Note: the PDK is modified. The flow below ran on IHP SG13G2 with a modified .lib file, in which the cells' delays, pin capacitances and power were randomly rescaled. The results are therefore not those of the original IHP SG13G2. The other PDK files (.lef, .gds, wire RC) are unchanged.

**config.mk**
```make
export PLATFORM = ihp-sg13g2
export DESIGN_NAME = wptr_full_flat
export DESIGN_NICKNAME = d
export VERILOG_FILES = /design/src/rtl/wptr_full_if.sv /design/src/rtl/wptr_full.sv /design/src/flat_wrapper.sv
export SDC_FILE = /design/constraint.sdc
export NUM_CORES = 1
export LEC_CHECK = 0
export BUFFER_PORTS_ARGS = -buffer_cell sg13g2_buf_2
export CORE_MARGIN = 20
export CORE_UTILIZATION = 25
export CTS_BUF_LIST = sg13g2_buf_8
export DETAILED_ROUTE_END_ITERATION = 10
export LIB_FILES = /design/modified/sg13g2_stdcell_typ_1p20V_25C.lib
export PLACE_DENSITY = 0.51
export SKIP_LAST_GASP = 1
export SYNTH_ARGS = -nofsm -noshare
export SYNTH_HDL_FRONTEND = slang
export SYNTH_SLANG_ARGS = --single-unit
```
**constraint.sdc**
```tcl
create_clock -name wclk -period 2.5 [get_ports wclk]
set_input_delay 0.25 -clock wclk [delete_from_list [all_inputs] [get_ports wclk]]
set_output_delay 0.25 -clock wclk [all_outputs]
set_load 0.005 [all_outputs]
```
**src/rtl/wptr_full_if.sv**
```systemverilog
// Write-side FIFO pointer bundle: producer request, synchronised read pointer,
// and the pointer/flag outputs of wptr_full.
interface wptr_full_if #(
  parameter int ADDR_SIZE = 3
);
  logic                 winc;
  logic                 wovf_clr;
  logic [ADDR_SIZE:0]   wq2_rptr;
  logic [ADDR_SIZE:0]   wptr;
  logic [ADDR_SIZE-1:0] waddr;
  logic                 wr_en;
  logic                 wfull;
  logic                 walmost_full;
  logic [ADDR_SIZE:0]   wlevel;
  logic                 woverflow;

  modport master (
    output winc, wovf_clr, wq2_rptr,
    input  wptr, waddr, wr_en, wfull, walmost_full, wlevel, woverflow
  );

  modport slave (
    input  winc, wovf_clr, wq2_rptr,
    output wptr, waddr, wr_en, wfull, walmost_full, wlevel, woverflow
  );
endinterface

```
**src/rtl/wptr_full.sv**
```systemverilog
// Async FIFO write-domain pointer: binary/Gray write pointer, full and
// almost-full flags, conservative fill level and sticky overflow.
module wptr_full #(
  parameter int ADDR_SIZE = 3,
  parameter int AF_LEVEL  = 6
) (
  input logic       wclk,
  input logic       wrst,
  wptr_full_if.slave bus
);
  localparam logic [ADDR_SIZE:0] AF_THRESH = AF_LEVEL[ADDR_SIZE:0];

  logic [ADDR_SIZE:0] wbin;
  logic [ADDR_SIZE:0] wgray;
  logic [ADDR_SIZE:0] level;
  logic               full;
  logic               almost_full;
  logic               overflow;

  logic               wr_en;
  logic [ADDR_SIZE:0] wbin_next;
  logic [ADDR_SIZE:0] wgray_next;
  logic [ADDR_SIZE:0] rbin_s;
  logic [ADDR_SIZE:0] full_mask;
  logic [ADDR_SIZE:0] level_next;

  // Reset must also block the write strobe, since fifo_mem is not reset.
  assign wr_en      = bus.winc & ~full & ~wrst;
  assign wbin_next  = wbin + {{ADDR_SIZE{1'b0}}, wr_en};
  assign wgray_next = (wbin_next >> 1) ^ wbin_next;
  assign level_next = wbin_next - rbin_s;

  always_comb begin
    rbin_s = '0;
    for (int i = 0; i <= ADDR_SIZE; i++) begin
      rbin_s[i] = ^(bus.wq2_rptr >> i);
    end
  end

  // Full in Gray space: top two bits inverted, the rest identical.
  always_comb begin
    full_mask                = '0;
    full_mask[ADDR_SIZE]     = 1'b1;
    full_mask[ADDR_SIZE-1]   = 1'b1;
  end

  always_ff @(posedge wclk or posedge wrst) begin
    if (wrst) begin
      wbin        <= '0;
      wgray       <= '0;
      level       <= '0;
      full        <= 1'b0;
      almost_full <= 1'b0;
      overflow    <= 1'b0;
    end else begin
      wbin        <= wbin_next;
      wgray       <= wgray_next;
      level       <= level_next;
      full        <= (wgray_next == (bus.wq2_rptr ^ full_mask));
      almost_full <= (level_next >= AF_THRESH);
      if (bus.winc && full) begin
        overflow <= 1'b1;
      end else if (bus.wovf_clr) begin
        overflow <= 1'b0;
      end
    end
  end

  assign bus.wptr         = wgray;
  assign bus.waddr        = wbin[ADDR_SIZE-1:0];
  assign bus.wr_en        = wr_en;
  assign bus.wfull        = full;
  assign bus.walmost_full = almost_full;
  assign bus.wlevel       = level;
  assign bus.woverflow    = overflow;
endmodule

```
**src/flat_wrapper.sv**
```systemverilog
// flat-port wrapper written by rule: the top's interface ports become plain ports
module wptr_full_flat 
#(
  parameter int ADDR_SIZE = 3,
  parameter int AF_LEVEL  = 6
)
  (wclk, wrst, bus_winc, bus_wovf_clr, bus_wq2_rptr, bus_wptr, bus_waddr, bus_wr_en, bus_wfull, bus_walmost_full, bus_wlevel, bus_woverflow);
  wptr_full_if #(.ADDR_SIZE(ADDR_SIZE)) bus_i ();
  input logic wclk;
  input logic wrst;
  input wire logic [$bits(bus_i.winc)-1:0] bus_winc;
  input wire logic [$bits(bus_i.wovf_clr)-1:0] bus_wovf_clr;
  input wire logic [$bits(bus_i.wq2_rptr)-1:0] bus_wq2_rptr;
  output wire logic [$bits(bus_i.wptr)-1:0] bus_wptr;
  output wire logic [$bits(bus_i.waddr)-1:0] bus_waddr;
  output wire logic [$bits(bus_i.wr_en)-1:0] bus_wr_en;
  output wire logic [$bits(bus_i.wfull)-1:0] bus_wfull;
  output wire logic [$bits(bus_i.walmost_full)-1:0] bus_walmost_full;
  output wire logic [$bits(bus_i.wlevel)-1:0] bus_wlevel;
  output wire logic [$bits(bus_i.woverflow)-1:0] bus_woverflow;
  assign bus_i.winc = bus_winc;
  assign bus_i.wovf_clr = bus_wovf_clr;
  assign bus_i.wq2_rptr = bus_wq2_rptr;
  assign bus_wptr = bus_i.wptr;
  assign bus_waddr = bus_i.waddr;
  assign bus_wr_en = bus_i.wr_en;
  assign bus_wfull = bus_i.wfull;
  assign bus_walmost_full = bus_i.walmost_full;
  assign bus_wlevel = bus_i.wlevel;
  assign bus_woverflow = bus_i.woverflow;
  wptr_full #(.ADDR_SIZE(ADDR_SIZE), .AF_LEVEL(AF_LEVEL)) u_core (.wclk(wclk), .wrst(wrst), .bus(bus_i));
endmodule
```
**ihp-sg13g2_excerpts/config.mk**
```make
# Some lines of ihp-sg13g2/config.mk
# The design's config.mk overrides what is set with ?=.
export DONT_USE_CELLS += \
sg13g2_lgcp_1 \
sg13g2_sighold \
sg13g2_slgcp_1 \
sg13g2_dfrbp_2
export IO_PLACER_V ?= Metal2
export IO_PLACER_H ?= Metal3
export CORE_MARGIN ?= 17.5
export PLACE_DENSITY ?= 0.65
export MIN_ROUTING_LAYER    ?= Metal2
export MAX_ROUTING_LAYER    ?= Metal5
```
**ihp-sg13g2_excerpts/tech.lef**
```lef
# Some lines of ihp-sg13g2/lef/sg13g2_tech.lef
LAYER Metal2
  TYPE ROUTING ;
  DIRECTION VERTICAL ;
  PITCH 0.48 ;
  WIDTH 0.20 ;
END Metal2
LAYER Metal3
  TYPE ROUTING ;
  DIRECTION HORIZONTAL ;
  PITCH 0.42 ;
  WIDTH 0.20 ;
END Metal3
LAYER Metal4
  TYPE ROUTING ;
  DIRECTION VERTICAL ;
  PITCH 0.48 ;
  WIDTH 0.20 ;
END Metal4
LAYER Metal5
  TYPE ROUTING ;
  DIRECTION HORIZONTAL ;
  PITCH 0.42 ;
  WIDTH 0.20 ;
END Metal5
# Some lines of ihp-sg13g2/lef/sg13g2_stdcell.lef
SITE CoreSite
  CLASS CORE ;
  SIZE 0.48 BY 3.78 ;
END CoreSite
```
**ihp-sg13g2_excerpts/setRC.tcl**
```tcl
# Some lines of ihp-sg13g2/setRC.tcl
# kohm/um and pF/um, for estimates until the routed wires are extracted.
set_layer_rc -layer Metal2 -resistance 2.53519E-03 -capacitance 1.69121E-04
set_layer_rc -layer Metal3 -resistance 1.54329E-03 -capacitance 1.82832E-04
set_layer_rc -layer Metal4 -resistance 6.31424E-04 -capacitance 1.66454E-04
set_layer_rc -layer Metal5 -resistance 6.84051E-04 -capacitance 8.57431E-05
set_wire_rc -signal -resistance 2.07259E-03 -capacitance 1.73072E-04
set_wire_rc -clock -resistance 2.48603E-03 -capacitance 1.44812E-04
```
**ihp-sg13g2_excerpts/modified/cells.lib**
```liberty
/* modified .lib: these are not the original PDK's values */
/* Excerpt of the modified library that the flow read. It holds, for a selection of cell families,
   the type with the most total area after synthesis of the first run. It also covers part of the
   worst setup path after synthesis of the first run. Delay tables are given for some arcs of that
   path, cut to the rows and columns near its slews and loads. Of an arc's conditions, only those
   that set its delay on the path are kept. Further tables are examples, with their first few index
   points only. Everything else is left out. */
/* /design/modified/sg13g2_stdcell_typ_1p20V_25C.lib (modified) */
library (sg13g2_stdcell_typ_1p20V_25C) {
  delay_model : table_lookup;
  capacitive_load_unit (1,pf);
  leakage_power_unit : "1pW";
  time_unit : "1ns";
  voltage_unit : "1V";
  nom_voltage : 1.2;
  power_lut_template (POWER_7x7ds1) {
    variable_1 : input_transition_time;
    variable_2 : total_output_net_capacitance;
  }
  lu_table_template (TIMING_DELAY_7x7ds1) {
    variable_1 : input_net_transition;
    variable_2 : total_output_net_capacitance;
  }
  power_lut_template (passive_POWER_7x1ds1) {
    variable_1 : input_transition_time;
  }
  cell (sg13g2_a21oi_1) {
    area : 9.072;
    cell_leakage_power : 154.544;
    pin (Y) {
      direction : "output";
      function : "!((A1*A2)+B1)";
      max_capacitance : 0.3;
      timing () {
        related_pin : "A1";
        timing_sense : negative_unate;
        timing_type : combinational;
        cell_rise (TIMING_DELAY_7x7ds1) {
          index_1 ("0.0186, 0.0966, 0.174");
          index_2 ("0.001, 0.0234");
          values ( \
            "0.0403428, 0.153685", \
            "0.0624771, 0.181599", \
            "0.0745935, 0.205069" \
          );
        }
      }
    }
    pin (A1) {
      direction : "input";
      capacitance : 0.00379754;
    }
    pin (A2) {
      direction : "input";
      capacitance : 0.00384236;
    }
    pin (B1) {
      direction : "input";
      capacitance : 0.00362665;
    }
  }
  cell (sg13g2_and2_1) {
    area : 9.072;
    cell_leakage_power : 184.397;
    pin (X) {
      direction : "output";
      function : "(A*B)";
      max_capacitance : 0.3;
      timing () {
        related_pin : "A";
        timing_sense : positive_unate;
        timing_type : combinational;
        cell_rise (TIMING_DELAY_7x7ds1) {
          index_1 ("0.0186, 0.0966");
          index_2 ("0.001, 0.0234");
          values ( \
            "0.0974573, 0.198571", \
            "0.144776, 0.24732" \
          );
        }
      }
    }
    pin (A) {
      direction : "input";
      capacitance : 0.00343246;
    }
    pin (B) {
      direction : "input";
      capacitance : 0.00342376;
    }
  }
  cell (sg13g2_buf_8) {
    area : 23.5872;
    cell_leakage_power : 817.374;
    pin (X) {
      direction : "output";
      function : "A";
      max_capacitance : 2.4;
      timing () {
        related_pin : "A";
        timing_sense : positive_unate;
        timing_type : combinational;
        cell_rise (TIMING_DELAY_7x7ds1) {
          index_1 ("0.0186, 0.0966");
          index_2 ("0.001, 0.1872");
          values ( \
            "0.0787773, 0.181483", \
            "0.132087, 0.23645" \
          );
        }
      }
    }
    pin (A) {
      direction : "input";
      capacitance : 0.00959367;
    }
  }
  cell (sg13g2_dfrbpq_1) {
    area : 48.9888;
    cell_leakage_power : 786.195;
    pin (Q) {
      direction : "output";
      function : "IQ";
      max_capacitance : 0.3;
      timing () {
        related_pin : "CLK";
        timing_sense : non_unate;
        timing_type : rising_edge;
        cell_rise (TIMING_DELAY_7x7ds1) {
          index_1 ("0.0186, 0.0966");
          index_2 ("0.001, 0.0234, 0.039");
          values ( \
            "0.131302, 0.186107, 0.222492", \
            "0.162862, 0.21815, 0.254633" \
          );
        }
      }
    }
    pin (CLK) {
      direction : "input";
      capacitance : 0.00329592;
      internal_power () {
        rise_power (passive_POWER_7x1ds1) {
          index_1 ("0.0186, 0.0966, 0.174");
          values ( \
            "0.0133666, 0.0128992, 0.0129311" \
          );
        }
      }
    }
    pin (D) {
      direction : "input";
      capacitance : 0.00168935;
    }
    pin (RESET_B) {
      direction : "input";
      capacitance : 0.00605313;
    }
    ff (IQ,IQN) {
      clear : "RESET_B'";
      clocked_on : "CLK";
      next_state : "D";
    }
  }
  cell (sg13g2_inv_1) {
    area : 5.4432;
    cell_leakage_power : 54.8128;
    pin (Y) {
      direction : "output";
      function : "!(A)";
      max_capacitance : 0.3;
      timing () {
        related_pin : "A";
        timing_sense : negative_unate;
        timing_type : combinational;
        cell_rise (TIMING_DELAY_7x7ds1) {
          index_1 ("0.0186, 0.0966, 0.174");
          index_2 ("0.001, 0.0234");
          values ( \
            "0.0224155, 0.0925376", \
            "0.0434184, 0.138843", \
            "0.0539106, 0.175523" \
          );
        }
      }
    }
    pin (A) {
      direction : "input";
      capacitance : 0.00421515;
    }
  }
  cell (sg13g2_mux2_1) {
    area : 18.144;
    cell_leakage_power : 428.63;
    pin (X) {
      direction : "output";
      function : "(!S*A0)+(S*A1)";
      max_capacitance : 0.3;
      timing () {
        related_pin : "S";
        timing_sense : negative_unate;
        timing_type : combinational;
        when : "(A0 * !A1)";
        cell_fall (TIMING_DELAY_7x7ds1) {
          index_1 ("0.0186, 0.0966");
          index_2 ("0.001, 0.0234");
          values ( \
            "0.191278, 0.282464", \
            "0.237349, 0.328436" \
          );
        }
      }
    }
    pin (A0) {
      direction : "input";
      capacitance : 0.00380935;
    }
    pin (A1) {
      direction : "input";
      capacitance : 0.00395192;
    }
    pin (S) {
      direction : "input";
      capacitance : 0.00691892;
    }
  }
  cell (sg13g2_nand2_1) {
    area : 7.2576;
    cell_leakage_power : 72.3086;
    pin (Y) {
      direction : "output";
      function : "!(A*B)";
      max_capacitance : 0.3;
    }
    pin (A) {
      direction : "input";
      capacitance : 0.00334768;
    }
    pin (B) {
      direction : "input";
      capacitance : 0.00345462;
    }
  }
  cell (sg13g2_nand3_1) {
    area : 9.072;
    pin (Y) {
      direction : "output";
      function : "!(A*B*C)";
      max_capacitance : 0.3;
      timing () {
        related_pin : "B";
        timing_sense : negative_unate;
        timing_type : combinational;
        cell_rise (TIMING_DELAY_7x7ds1) {
          index_1 ("0.0966, 0.174, 0.3294");
          index_2 ("0.001, 0.0234");
          values ( \
            "0.0513423, 0.122781", \
            "0.0649173, 0.154264", \
            "0.0827131, 0.203693" \
          );
        }
      }
    }
    pin (A) {
      direction : "input";
      capacitance : 0.00334053;
    }
    pin (B) {
      direction : "input";
      capacitance : 0.00349101;
    }
    pin (C) {
      direction : "input";
      capacitance : 0.00345584;
    }
  }
  cell (sg13g2_nor2_1) {
    area : 7.2576;
    cell_leakage_power : 116.093;
    pin (Y) {
      direction : "output";
      function : "!(A+B)";
      max_capacitance : 0.3;
    }
    pin (A) {
      direction : "input";
      capacitance : 0.00288865;
    }
    pin (B) {
      direction : "input";
      capacitance : 0.00277311;
    }
  }
  cell (sg13g2_nor3_2) {
    area : 16.3296;
    pin (Y) {
      direction : "output";
      function : "!(A+B+C)";
      max_capacitance : 0.6;
      timing () {
        related_pin : "A";
        timing_sense : negative_unate;
        timing_type : combinational;
        cell_rise (TIMING_DELAY_7x7ds1) {
          index_1 ("0.0186, 0.0966");
          index_2 ("0.001, 0.0468");
          values ( \
            "0.0900683, 0.354122", \
            "0.122409, 0.389414" \
          );
        }
      }
    }
    pin (A) {
      direction : "input";
      capacitance : 0.00547171;
    }
    pin (B) {
      direction : "input";
      capacitance : 0.00546421;
    }
    pin (C) {
      direction : "input";
      capacitance : 0.00529326;
    }
  }
  cell (sg13g2_o21ai_1) {
    area : 9.072;
    cell_leakage_power : 153.234;
    pin (Y) {
      direction : "output";
      function : "!((A1+A2)*B1)";
      max_capacitance : 0.3;
      timing () {
        related_pin : "B1";
        timing_sense : negative_unate;
        timing_type : combinational;
        when : "(!A1 * A2)";
        cell_fall (TIMING_DELAY_7x7ds1) {
          index_1 ("0.3294, 0.6408");
          index_2 ("0.001, 0.0234, 0.039");
          values ( \
            "0.10554, 0.345974, 0.458539", \
            "0.130676, 0.449571, 0.592688" \
          );
        }
      }
      internal_power () {
        related_pin : "B1";
        rise_power (POWER_7x7ds1) {
          index_1 ("0.0186, 0.0966");
          index_2 ("0.001, 0.0234");
          values ( \
            "0.0019678, 0.00256453", \
            "0.00178959, 0.00229028" \
          );
        }
      }
    }
    pin (A1) {
      direction : "input";
      capacitance : 0.00472017;
    }
    pin (A2) {
      direction : "input";
      capacitance : 0.00467684;
    }
    pin (B1) {
      direction : "input";
      capacitance : 0.00449348;
    }
  }
  cell (sg13g2_or2_1) {
    area : 9.072;
    cell_leakage_power : 143.619;
    pin (X) {
      direction : "output";
      function : "(A+B)";
      max_capacitance : 0.3;
      timing () {
        related_pin : "A";
        timing_sense : positive_unate;
        timing_type : combinational;
        cell_rise (TIMING_DELAY_7x7ds1) {
          index_1 ("0.0186, 0.0966");
          index_2 ("0.001, 0.0234, 0.039");
          values ( \
            "0.0552394, 0.119894, 0.162459", \
            "0.0916598, 0.156827, 0.199444" \
          );
        }
      }
    }
    pin (A) {
      direction : "input";
      capacitance : 0.00241938;
    }
    pin (B) {
      direction : "input";
      capacitance : 0.00225118;
    }
  }
  cell (sg13g2_xnor2_1) {
    area : 14.5152;
    cell_leakage_power : 313.575;
    pin (Y) {
      direction : "output";
      function : "!(A^B)";
      max_capacitance : 0.3;
      internal_power () {
        related_pin : "B";
        rise_power (POWER_7x7ds1) {
          index_1 ("0.0186, 0.0966");
          index_2 ("0.001, 0.0234, 0.039");
          values ( \
            "0.0108183, 0.0107734, 0.0105279", \
            "0.0103598, 0.0105742, 0.0105221" \
          );
        }
      }
    }
    pin (A) {
      direction : "input";
      capacitance : 0.00584666;
    }
    pin (B) {
      direction : "input";
      capacitance : 0.00529184;
    }
  }
  cell (sg13g2_xor2_1) {
    area : 14.5152;
    pin (X) {
      direction : "output";
      function : "(A^B)";
      max_capacitance : 0.3;
      timing () {
        related_pin : "B";
        timing_sense : positive_unate;
        timing_type : combinational;
        when : "!A";
        cell_rise (TIMING_DELAY_7x7ds1) {
          index_1 ("0.0186, 0.0966");
          index_2 ("0.001, 0.0234");
          values ( \
            "0.119025, 0.323322", \
            "0.16882, 0.376569" \
          );
        }
      }
    }
    pin (A) {
      direction : "input";
      capacitance : 0.00597508;
    }
    pin (B) {
      direction : "input";
      capacitance : 0.00534103;
    }
  }
}
```
Results with the modified .lib:
* Cells and area after synthesis of the first run, for the excerpt's cell types
Instances and area:
- dfrbpq_1 | count 14, area 685.8 µm²
- xnor2_1 | count 15, area 217.7 µm²
- o21ai_1 | count 11, area 99.8 µm²
- a21oi_1 | count 10, area 90.7 µm²
- nand2_1 | count 12, area 87.1 µm²
- nor2_1 | count 12, area 87.1 µm²
- nand3_1 | count 8, area 72.6 µm²
- inv_1 | count 12, area 65.3 µm²
- mux2_1 | count 3, area 54.4 µm²
- buf_8 | count 2, area 47.2 µm²
- xor2_1 | count 3, area 43.5 µm²
- and2_1 | count 2, area 18.1 µm²
- nor3_2 | count 1, area 16.3 µm²
- or2_1 | count 1, area 9.1 µm²
- other types (11) | count 36, area 360.9 µm²
- all cells | count 142, area 1955.8 µm²

* Slew, load and delay along the worst setup path after synthesis of the first run
OpenSTA, ideal clock, no wires.
Start of the path: path kind input -> register, input arrival 0.2500 ns
Arc by arc:
- buf_8 | arc A -> X, transitions rise -> rise, input transition 0.0000 ns, fanout 9, load 0.0317 pF, cell delay 0.0830 ns, arrival at the output 0.3330 ns
- xor2_1 | arc B -> X, transitions rise -> rise, input transition 0.0400 ns, fanout 4, load 0.0170 pF, cell delay 0.2797 ns, arrival at the output 0.6127 ns
- xnor2_1 | arc B -> Y, transitions rise -> rise, input transition 0.2659 ns, fanout 6, load 0.0240 pF, cell delay 0.4609 ns, arrival at the output 1.0736 ns
- o21ai_1 | arc B1 -> Y, transitions rise -> fall, input transition 0.4062 ns, fanout 1, load 0.0034 pF, cell delay 0.1392 ns, arrival at the output 1.2128 ns
- nand3_1 | arc B -> Y, transitions fall -> rise, input transition 0.1212 ns, fanout 1, load 0.0098 pF, cell delay 0.0858 ns, arrival at the output 1.2986 ns
- buf_8 | arc A -> X, transitions rise -> rise, input transition 0.0667 ns, fanout 6, load 0.0284 pF, cell delay 0.1269 ns, arrival at the output 1.4256 ns
- mux2_1 | arc S -> X, transitions rise -> fall, input transition 0.0419 ns, fanout 1, load 0.0055 pF, cell delay 0.2235 ns, arrival at the output 1.6490 ns
- nor3_2 | arc A -> Y, transitions fall -> rise, input transition 0.0604 ns, fanout 1, load 0.0053 pF, cell delay 0.1324 ns, arrival at the output 1.7814 ns
- xnor2_1 | arc B -> Y, transitions rise -> rise, input transition 0.1008 ns, fanout 1, load 0.0017 pF, cell delay 0.1647 ns, arrival at the output 1.9461 ns
At the end point: arrival time 1.9461 ns, required time 2.3829 ns, slack 0.4368 ns

Results with the modified .lib:
==> results of run 1 <==
==> report_power, final <==
group          internal, mW  switching [mW]  total, mW
Combinational         0.367           0.310      0.677
Clock                 0.131          0.0520      0.183
Sequential            0.562          0.0560      0.618
==> registers in the layout (all words and copies together), names as in the netlist <==
name	cells
u_core.bus.wlevel	4
u_core.bus.walmost_full	1
u_core.bus.wfull	1
u_core.wbin	4
u_core.bus.wptr	3
u_core.bus.woverflow	1
==> how the worst max path moves through the flow <==
stage	endpoint	slack, ns	depth (start not counted)
after detailed placement	u_core.bus.wlevel[3]	0.37	8
after CTS	u_core.bus.wlevel[3]	0.57	8
final	u_core.bus.wlevel[3]	0.55	8
after floorplan	u_core.bus.wlevel[3]	0.44	9
after global placement	u_core.bus.walmost_full	0.44	10
after global routing	u_core.bus.walmost_full	0.40	10
==> metrics by stage <==
step / util, % / power, mW / std cells / hold slack (ns)
CTS: 30.3 / 1.49 / 170 / 0.279
detailed placement: 29.3 / 1.31 / 167 / 0.269
global placement: 29.3 / 1.31 / 167 / 0.261
floorplan: - / 1.13 / 142 / 0.259
global route: 30.3 / 1.56 / 170 / 0.295
finish: 30.3 / 1.48 / 170 / 0.276
==> critical path, delay by kind of cell <==
kind                      cells  cell delay, ns
xor gates and xnor gates      2            0.54
and+or+nand+nor               4            0.82
muxes                         1            0.27
buffers and inverters         1            0.13
==> synth_stat cells <==
library cell	number
a21oi_1	10
a22oi_1	4
and2_1	2
and3_1	1
and4_1	1
buf_1	6
buf_2	2
buf_8	2
dfrbpq_1	14
inv_1	12
mux2_1	3
nand2_1	12
nand2b_1	2
nand3_1	8
nand3b_1	5
nand4_1	1
nor2_1	12
nor2b_1	2
nor3_1	7
nor3_2	1
nor4_1	5
o21ai_1	11
or2_1	1
xnor2_1	15
xor2_1	3
==> cell families after synthesis <==
logic type / count (synthesis)
AO/OA/AOI/OAI: 25
XOR/XNOR: 18
buffers and inverters: 22
flip-flops: 14
multiplexers: 3
AND/OR/NAND/NOR: 60
==> metal layers <==
layer	up-vias	track usage [%]
Metal4	0	0
Metal5	-	0
Metal3	23	4.06
Metal1	548	-
Metal2	453	10.2
==> final cells by class <==
cell class	instances	area share (%)
inverters	12	2.95
clock buffers	3	3.20
multi-input cells	106	49.5
flip-flops and latches	14	31.0
repair buffers	35	13.3
==> flow_metrics.py, run 1 <==
metrics = {
    "outcome": {
        "status": "finished, final reports clean",
    },
    "clock_tree": {
        "cts_buffers": 3,
        "clock-sinks": 14,
        "root_buffer": "buf_8",
        "cts_tree": "done",
        "hold_buffers": 0,
        "clockBufferDepth": 2,
        "postCtsSetupBuffers": 0,
        "cts_htree_levels": 1,
        "clkSlewWorstSetupHoldPaths_ns": 0.04,
        "clk-insertion-delay-late_ns": 0.19,
        "cts_resized": 0,
    },
    "floorplanning": {
        "std_cell_rows": 22,
        "nWellTaps": 0,
        "dieArea_mm2": 0.0165,
        "io_pins": 23,
        "start_util_pct": 26.8,
        "fp.dieW_um": 128,
        "die_h_um": 128,
        "core_mm2": 0.00730,
    },
    "critical_path": {
        "criticalPathCategory": "input port to flop",
        "worst-r2r-cell-count": 8,
        "slowest_delay_ns": 0.37,
        "slowest_stage": "xor2_1",
        "worstPathMaxFanout": 6,
        "crit_chain": "buf_2, xor2_1, nor3_1, nor4_1, nand3_1, mux2_1, nor3_2, xnor2_1",
        "worstReg2RegEnd": "u_core.bus.wlevel[3]",
        "r2r_start": "u_core.wbin[1]",
        "crit_arrival_ns": 2.02,
        "start_kind": "input port",
        "required_ns": 2.57,
        "setup.worst_path.start": "bus_wq2_rptr[2]",
        "ff2ff_setup_slack_ns": 0.67,
        "end_kind": "flop",
    },
    "logic_synthesis": {
        "synthXorXnorAreaFrac_pct": 13.4,
        "muxShareOfSynthArea_pct": 2.78,
        "seq_area_frac_synth_pct": 35.1,
        "ys_warn_count": 1,
        "synth_compound_area_share_pct": 12.0,
        "synth_comb_area_leader": "simple AND/OR/NAND/NOR gates",
        "ys_ff_latch": 14,
        "yosys.area_share.simple_pct": 27.9,
        "netlist.area_leader.share_pct": 35.1,
        "synthCells": 142,
        "syn_nets": 150,
        "synth_area_per_cell_um2": 13.8,
        "synthTopCellsByArea": "dfrbpq_1 (35%), xnor2_1 (11%), o21ai_1 (5.1%)",
        "netlist_area_mm2": 0.00196,
        "synth_top_area_cell": "dfrbpq_1",
        "synth.distinct_cells": 25,
    },
    "drt": {
        "ant_nets": 0,
        "routed_wl_um": 3920,
        "topRoutingLayerUsed": "Metal4",
        "metal2_length_um": 2330,
        "post-route-drc-count": 0,
        "via_per_inst": 6.02,
        "drtIter0Drc": 43,
        "dr_wl_metal3_um": 1460,
        "metal4WireLength_um": 127,
        "vias": 1024,
        "dr.pass1.iters": 4,
        "wl_per_cell_um": 23.1,
    },
    "sta": {
        "rsz0062_at_grt": "false",
        "fmax_mhz": 512,
        "skew_ns": 0.000725,
        "fin_setup_tns_ns": 0,
        "final_max_slew_viol_count": 0,
        "tightestPinTransition_ns": 0.394,
        "period_share_pct": 78.1,
        "fin_crit_ns": 1.95,
        "timing.final.hold_violations": 0,
        "setup_viol": 0,
        "slew_headroom_pct": 84.3,
        "setup_ws_ns": 0.548,
        "drv_fanout": 0,
    },
    "placement": {
        "placed_cell_area_mm2": 0.00214,
        "hpwl_um": 3250,
        "gp_congestion": 0.453,
        "portBuffers": 22,
        "dpl_worst_slack_ns": 0.372,
    },
    "global_routing": {
        "antenna_found_initial": 0,
        "grt-ovfl-total": 0,
        "grt_start_max_net_pins": 9,
        "grt_pass1_vias": 1033,
        "grtUsageTotal_pct": 3.36,
        "grt_pass1_wl_um": 6290,
    },
    "hold_path": {
        "min_path_type": "flop to flop",
        "holdCritStartpoint": "u_core.bus.woverflow",
        "hold_end": "u_core.bus.woverflow",
        "hold_depth": 2,
    },
    "finish": {
        "layout.nets": 180,
        "multiInputGateArea_mm2": 0.00110,
        "finalInstanceArea_mm2": 0.00221,
        "area_growth_pct": 13.1,
        "final_common_cell": "buf_2",
        "drive_above_1_share_pct": 15.3,
        "antenna_cells": 0,
        "ff_latch_area_um2": 686,
        "layout_common_cells": "buf_2 (22), xnor2_1 (15), dfrbpq_1 (14), buf_1 (13)",
        "n_fill_cell": 516,
    },
    "power_and_ir_drop": {
        "p_leak_nw": 437,
        "power_density_mw_per_mm2": 668,
        "vdd_drop_max_mv": 4.77,
    },
    "run": {
        "drv_cap": 0,
    },
}
No activity file was read; power rests on OpenSTA's default activity.
==> run 2: changes to the inputs <==
ABC_AREA = 1   (was default)
PLACE_DENSITY = 0.54   (was 0.51)
clock period = 1.6 ns   (was 2.5 ns; I/O delays follow)
Results with the modified .lib:
==> run 2 against run 1 <==
- sequential power rose by 47%
- first-iteration DRC count shrank 12%
- largest cell class is now flip-flops and latches
- register-to-register slack got worse by 0.29 ns
- sequential share of layout area grew 10 points
- core utilization increased by 2.7 points
- synthesized cell count decreased by 30%
- sequential cell count stayed put
- critical path depth grew 2
- global-route usage decreased by 0.36 points
==> flow_metrics.py, run 2 <==
metrics = {
    "power_and_ir_drop": {
        "power_density_mw_per_mm2": 1110,
        "power_mw": 1.84,
        "p_int_mw": 1.37,
        "netSwitchingFraction_pct": 25.4,
        "combPwrFrac_pct": 34.8,
        "vdd_drop_max_mv": 6.57,
        "p_sw_mw": 0.467,
        "pwr-share-seq_pct": 49.6,
        "p_clk_share_pct": 15.6,
        "p_leak_nw": 285,
    },
    "sta": {
        "final_max_slew_viol_count": 0,
        "fin_crit_ns": 1.22,
        "rsz0062_at_grt": "false",
        "skew_ns": 0.000282,
        "drv_fanout": 0,
        "setup_viol": 0,
        "tightestPinTransition_ns": 0.317,
        "hold_slack_ns": 0.171,
        "slew_headroom_pct": 87.4,
        "fmax_mhz": 818,
        "timing.final.hold_violations": 0,
        "setup_ws_ns": 0.377,
        "period_share_pct": 76.4,
        "fin_setup_tns_ns": 0,
    },
    "clock_tree": {
        "cts_htree_levels": 1,
        "hold_buffers": 0,
        "cts_buffers": 3,
        "clk-insertion-delay-late_ns": 0.19,
        "postCtsSetupBuffers": 0,
        "root_buffer": "buf_8",
        "clock-sinks": 14,
        "cts_tree": "done",
        "clkSlewWorstSetupHoldPaths_ns": 0.04,
        "cts_resized": 0,
        "clockBufferDepth": 2,
    },
    "floorplanning": {
        "fp.dieW_um": 114,
        "nWellTaps": 0,
        "start_util_pct": 27.3,
        "dieArea_mm2": 0.0130,
        "die_h_um": 114,
        "core_mm2": 0.00503,
        "io_pins": 23,
        "std_cell_rows": 18,
    },
    "finish": {
        "finalInstanceArea_mm2": 0.00166,
        "drive_above_1_share_pct": 28.3,
        "layout_common_cells": "nand2_1 (34), buf_2 (22), inv_1 (14), dfrbpq_1 (14), nand3_1 (13)",
        "final_util_pct": 33.0,
        "final_common_cell": "nand2_1",
        "layout.nets": 137,
        "final_cell_count_no_fill": 127,
        "area_growth_pct": 20.7,
        "antenna_cells": 0,
    },
    "placement": {
        "dp_cells": 124,
        "hpwl_um": 2220,
        "gp_congestion": 0.475,
        "dpl_worst_slack_ns": 0.277,
        "portBuffers": 22,
        "placed_cell_area_mm2": 0.00159,
    },
    "drt": {
        "topRoutingLayerUsed": "Metal4",
        "ant_nets": 0,
        "metal4WireLength_um": 53,
        "post-route-drc-count": 0,
        "drtIter0Drc": 38,
        "wl_per_cell_um": 20.4,
        "dr_wl_metal3_um": 1270,
        "dr.pass1.iters": 4,
        "vias": 680,
        "metal2_length_um": 1270,
        "via_per_inst": 5.35,
        "routed_wl_um": 2600,
    },
    "global_routing": {
        "grt-ovfl-total": 0,
        "grt_start_max_net_pins": 8,
        "grt_pass1_wl_um": 4230,
        "grtUsageTotal_pct": 3.00,
        "grt_pass1_vias": 702,
        "antenna_found_initial": 0,
    },
    "critical_path": {
        "crit_chain": "inv_4, nand3_1, inv_2, nand3_1, nand2_2, xnor2_1, inv_1, nand2_1, nand3_1, nor2_2",
        "end_kind": "flop",
        "slowest_delay_ns": 0.19,
        "start_kind": "flop",
        "required_ns": 1.69,
        "slowest_stage": "dfrbpq_1",
        "worstPathMaxFanout": 3,
        "cp_top_family": "simple AND/OR/NAND/NOR gates",
        "crit_arrival_ns": 1.31,
        "path_buf_inv": 3,
        "criticalPathCategory": "flop to flop",
        "cp_common_cell": "nand3_1",
    },
    "logic_synthesis": {
        "ys_ff_latch": 14,
        "synth.distinct_cells": 16,
        "ys.flop_type": "dfrbpq_1",
        "netlist_area_mm2": 0.00138,
        "synthTopCellsByArea": "dfrbpq_1 (50%), nand2_1 (18%), nand3_1 (8.6%)",
        "seq_area_frac_synth_pct": 49.9,
        "synth_top_area_cell": "dfrbpq_1",
        "yosys-top-cells-count": "nand2_1 (34), dfrbpq_1 (14), inv_1 (14)",
        "netlist.area_leader.share_pct": 49.9,
        "synthCells": 100,
        "synth_area_per_cell_um2": 13.8,
        "syn_nets": 108,
        "synth_most_common_cell": "nand2_1",
        "ys_warn_count": 1,
    },
    "hold_path": {
        "min_path_type": "input port to flop",
    },
    "outcome": {
        "status": "finished, final reports clean",
    },
    "run": {
        "drv_cap": 0,
    },
}
-- run 2: cell types whose count changed in the layout (fill, tap and decap cells not counted), sizes merged, moves of 4 or more --
cell	previous run	this run
a21oi	10	3
nand2	12	38
a22oi	4	0
nor4	5	0
nor3	8	0
nand3b	5	0
nor2	12	1
xnor2	15	1
buf	38	27
o21ai	11	1
inv	12	19
nand3	8	13
-- run 2: power groups by stage --
stage          combinational [mW]  sequential [mW]  clock, mW
2_1_floorplan               0.394            0.914          0
3_3_place_gp                0.646            0.916          0
3_5_place_dp                0.650            0.920          0
4_1_cts                     0.652            0.912      0.292
5_1_grt                     0.721            0.924      0.307
6_report                    0.639            0.911      0.287
-- run 2: layer usage --
metal	vias up	global-route usage, %
Metal1	375	-
Metal2	295	7.06
Metal3	10	5.14
Metal4	0	0.0376
Metal5	-	0
-- run 2: final cells by class --
cell class	count	area [µm²]
Timing Repair Buffer	24	214
Multi-Input combinational cell	67	570
Fill cell	360	3370
Inverter	19	120
Sequential cell	14	686
Clock buffer	3	70.8
-- run 2: path summary, 6_finish.rpt --
check / slack [ns] / to / startpoint / cells after the start
worst min-delay path: 0.17 / u_core.bus.woverflow / bus_wovf_clr / 2
min in group asynchronous: 0.54 / u_core.bus.woverflow / wrst / 3
worst max-delay path: 0.38 / u_core.bus.wfull / u_core.bus.wfull / 10
max in group asynchronous: 1.02 / u_core.bus.wfull / wrst / 3
worst min register to register: 0.31 / u_core.bus.woverflow / u_core.bus.woverflow / 2
worst max register to register: 0.38 / u_core.bus.wfull / u_core.bus.wfull / 10
-- run 2: cells by family (layout without fill, tap and decap cells) --
| logic type | count (synthesis) | count (layout) | share of synthesized area [%] |
|---|---|---|---|
| flops | 14 | 14 | 49.9 |
| buf+inv | 19 | 46 | 8.71 |
| xor+xnor | 1 | 1 | 1.06 |
| simple gates | 62 | 62 | 37.3 |
| compound gates | 4 | 4 | 3.03 |
==> run 3: changes to the inputs <==
PLACE_DENSITY = 0.53   (was 0.54)
clock period = 1.17 ns   (was 1.6 ns; I/O delays follow)
Results with the modified .lib:
==> run 3 against run 2 <==
- the run now ends with setup timing unresolved
- combinational power up 66%
- clock skew increased by 0.0017 ns
- die area unchanged
- via count increased by 5.7%
- sequential share of layout area is 3.7 points lower
- critical endpoint unchanged
- largest cell class unchanged
- largest power group unchanged
==> flow_metrics.py, run 3 (synthesis results as in run 2) <==
metrics = {
    "critical_path": {
        "r2r_start": "u_core.bus.wfull",
        "crit_arrival_ns": 1.29,
        "cp_common_cell": "nand3_1",
        "end_kind": "flop",
        "path_buf_inv": 3,
        "criticalPathCategory": "flop to flop",
        "crit_chain": "inv_4, nand3_1, inv_2, nand4_1, or2_1, nand3_1, nand2_1, inv_1, nand3_1, nor2_2",
        "cp_top_family": "simple AND/OR/NAND/NOR gates",
        "start_kind": "flop",
        "slowest_delay_ns": 0.18,
        "slowest_stage": "nand4_1",
        "setup.worst_path.start": "u_core.bus.wfull",
        "worstPathMaxFanout": 3,
        "required_ns": 1.26,
    },
    "global_routing": {
        "antenna_found_initial": 0,
        "grt_start_max_net_pins": 8,
        "grt_pass1_vias": 704,
        "grtUsageTotal_pct": 3.01,
        "grt-ovfl-total": 0,
        "grt_pass1_wl_um": 4200,
    },
    "drt": {
        "via_per_inst": 4.96,
        "wl_per_cell_um": 19.2,
        "post-route-drc-count": 0,
        "dr.pass1.iters": 4,
        "ant_nets": 0,
        "routed_wl_um": 2780,
        "drtIter0Drc": 25,
        "vias": 719,
    },
    "clock_tree": {
        "clk-insertion-delay-late_ns": 0.19,
        "clock-sinks": 14,
        "cts_htree_levels": 1,
        "hold_buffers": 0,
        "cts_buffers": 3,
        "clkSlewWorstSetupHoldPaths_ns": 0.04,
        "root_buffer": "buf_8",
        "cts_tree": "done",
        "clockBufferDepth": 2,
    },
    "finish": {
        "drive_above_1_share_pct": 31.7,
        "final_common_cell": "nand2_1",
        "n_fill_cell": 355,
        "final_cell_count_no_fill": 145,
        "layout.nets": 155,
        "final_util_pct": 36.4,
        "area_growth_pct": 33.0,
        "antenna_cells": 0,
        "layout_common_cells": "nand2_1 (27), buf_2 (22), buf_1 (20)",
    },
    "sta": {
        "fin_crit_ns": 1.20,
        "setup_ws_ns": -0.0319,
        "drv_fanout": 0,
        "setup_viol": 1,
        "slew_headroom_pct": 86.8,
        "skew_ns": 0.00194,
        "fin_setup_tns_ns": -0.0319,
        "final_max_slew_viol_count": 0,
        "rsz0062_at_grt": "true",
        "tightestPinTransition_ns": 0.331,
        "fmax_mhz": 832,
        "period_share_pct": 103,
        "timing.final.hold_violations": 0,
        "hold_slack_ns": 0.120,
    },
    "power_and_ir_drop": {
        "vdd_drop_max_mv": 9.40,
        "netSwitchingFraction_pct": 26.2,
        "power_mw": 2.70,
        "p_leak_nw": 273,
        "pwr-share-seq_pct": 46.1,
        "power_density_mw_per_mm2": 1480,
        "p_sw_mw": 0.709,
        "p_clk_share_pct": 14.6,
        "p_int_mw": 1.99,
        "combPwrFrac_pct": 39.3,
    },
    "hold_path": {
        "min_path_type": "input port to flop",
        "holdCritStartpoint": "bus_wovf_clr",
    },
    "floorplanning": {
        "dieArea_mm2": 0.0130,
        "std_cell_rows": 18,
        "start_util_pct": 27.3,
        "fp.dieW_um": 114,
        "io_pins": 23,
        "die_h_um": 114,
        "core_mm2": 0.00503,
        "nWellTaps": 0,
    },
    "run": {
        "drv_cap": 0,
    },
    "outcome": {
        "violations": "setup timing",
        "status": "finished with violations",
    },
    "placement": {
        "portBuffers": 22,
        "dp_cells": 139,
        "hpwl_um": 2270,
        "gp_congestion": 0.474,
    },
}
-- run 3: cell types whose count changed in the layout (fill, tap and decap cells not counted) --
cell	delta
a21oi_2	+1
nand2_2	+7
dfrbpq_2	+1
a21oi_1	-1
nand2_1	-7
dfrbpq_1	-1
inv_4	+1
buf_1	+18
inv_1	-1
-- run 3: worst reg2reg max path, stage delays in order (launching register included) --
cell      delay [ns]
dfrbpq_2        0.17
inv_4           0.03
nand3_1         0.11
inv_2           0.06
nand4_1         0.18
or2_1           0.16
nand3_1         0.04
nand2_1         0.08
inv_1           0.09
nand3_1         0.09
nor2_2          0.08
-- run 3: worst paths after layout --
path	to	slack, ns	depth (start not counted)
worst max-delay path	u_core.bus.wfull	-0.03	10
worst min-delay path	u_core.bus.woverflow	0.12	2
worst max register to register	u_core.bus.wfull	-0.03	10
worst min register to register	u_core.bus.woverflow	0.30	2
max in group asynchronous	u_core.wbin[3]	0.62	3
min in group asynchronous	u_core.bus.woverflow	0.50	3
-- run 3: repair_timing --
action	4_1_cts	5_1_grt
setup buffers	1	2
setup endpoints to repair	4	5
pin swaps	3	9
gates resized for setup	3	8
-- run 3: final cells by class --
type | count | area [µm²] | area share [%]
multi-input cells | 67 | 601 | 32.8
repair buffers | 42 | 345 | 18.8
clock buffers | 3 | 70.8 | 3.87
flip-flops and latches | 14 | 688 | 37.6
inverters | 19 | 125 | 6.85
-- run 3: power by group through the flow --
stage / sequential [mW] / clock [mW] / combinational [mW]
3_5_place_dp: 1.26 / 0 / 0.997
5_1_grt: 1.26 / 0.419 / 1.17
4_1_cts: 1.25 / 0.405 / 1.02
2_1_floorplan: 1.25 / 0 / 0.538
3_3_place_gp: 1.25 / 0 / 0.986
6_report: 1.25 / 0.394 / 1.06
-- run 3: per-layer routing --
| metal | track usage (%) | part of all wire [%] | routed length [µm] |
|---|---|---|---|
| Metal4 | 0 | 1.7 | 46 |
| Metal5 | 0 | 0 | 0 |
| Metal3 | 4.94 | 44 | 1230 |
| Metal2 | 7.40 | 54 | 1500 |
-- run 3: stage by stage --
stage / worst slack, ns / instance area, µm²
after floorplan: 0.0617 / 1380
after global placement: -0.0703 / 1700
after detailed placement: -0.0963 / 1700
after CTS: -0.0259 / 1790
after global routing: -0.126 / 1830
final: -0.0319 / 1830
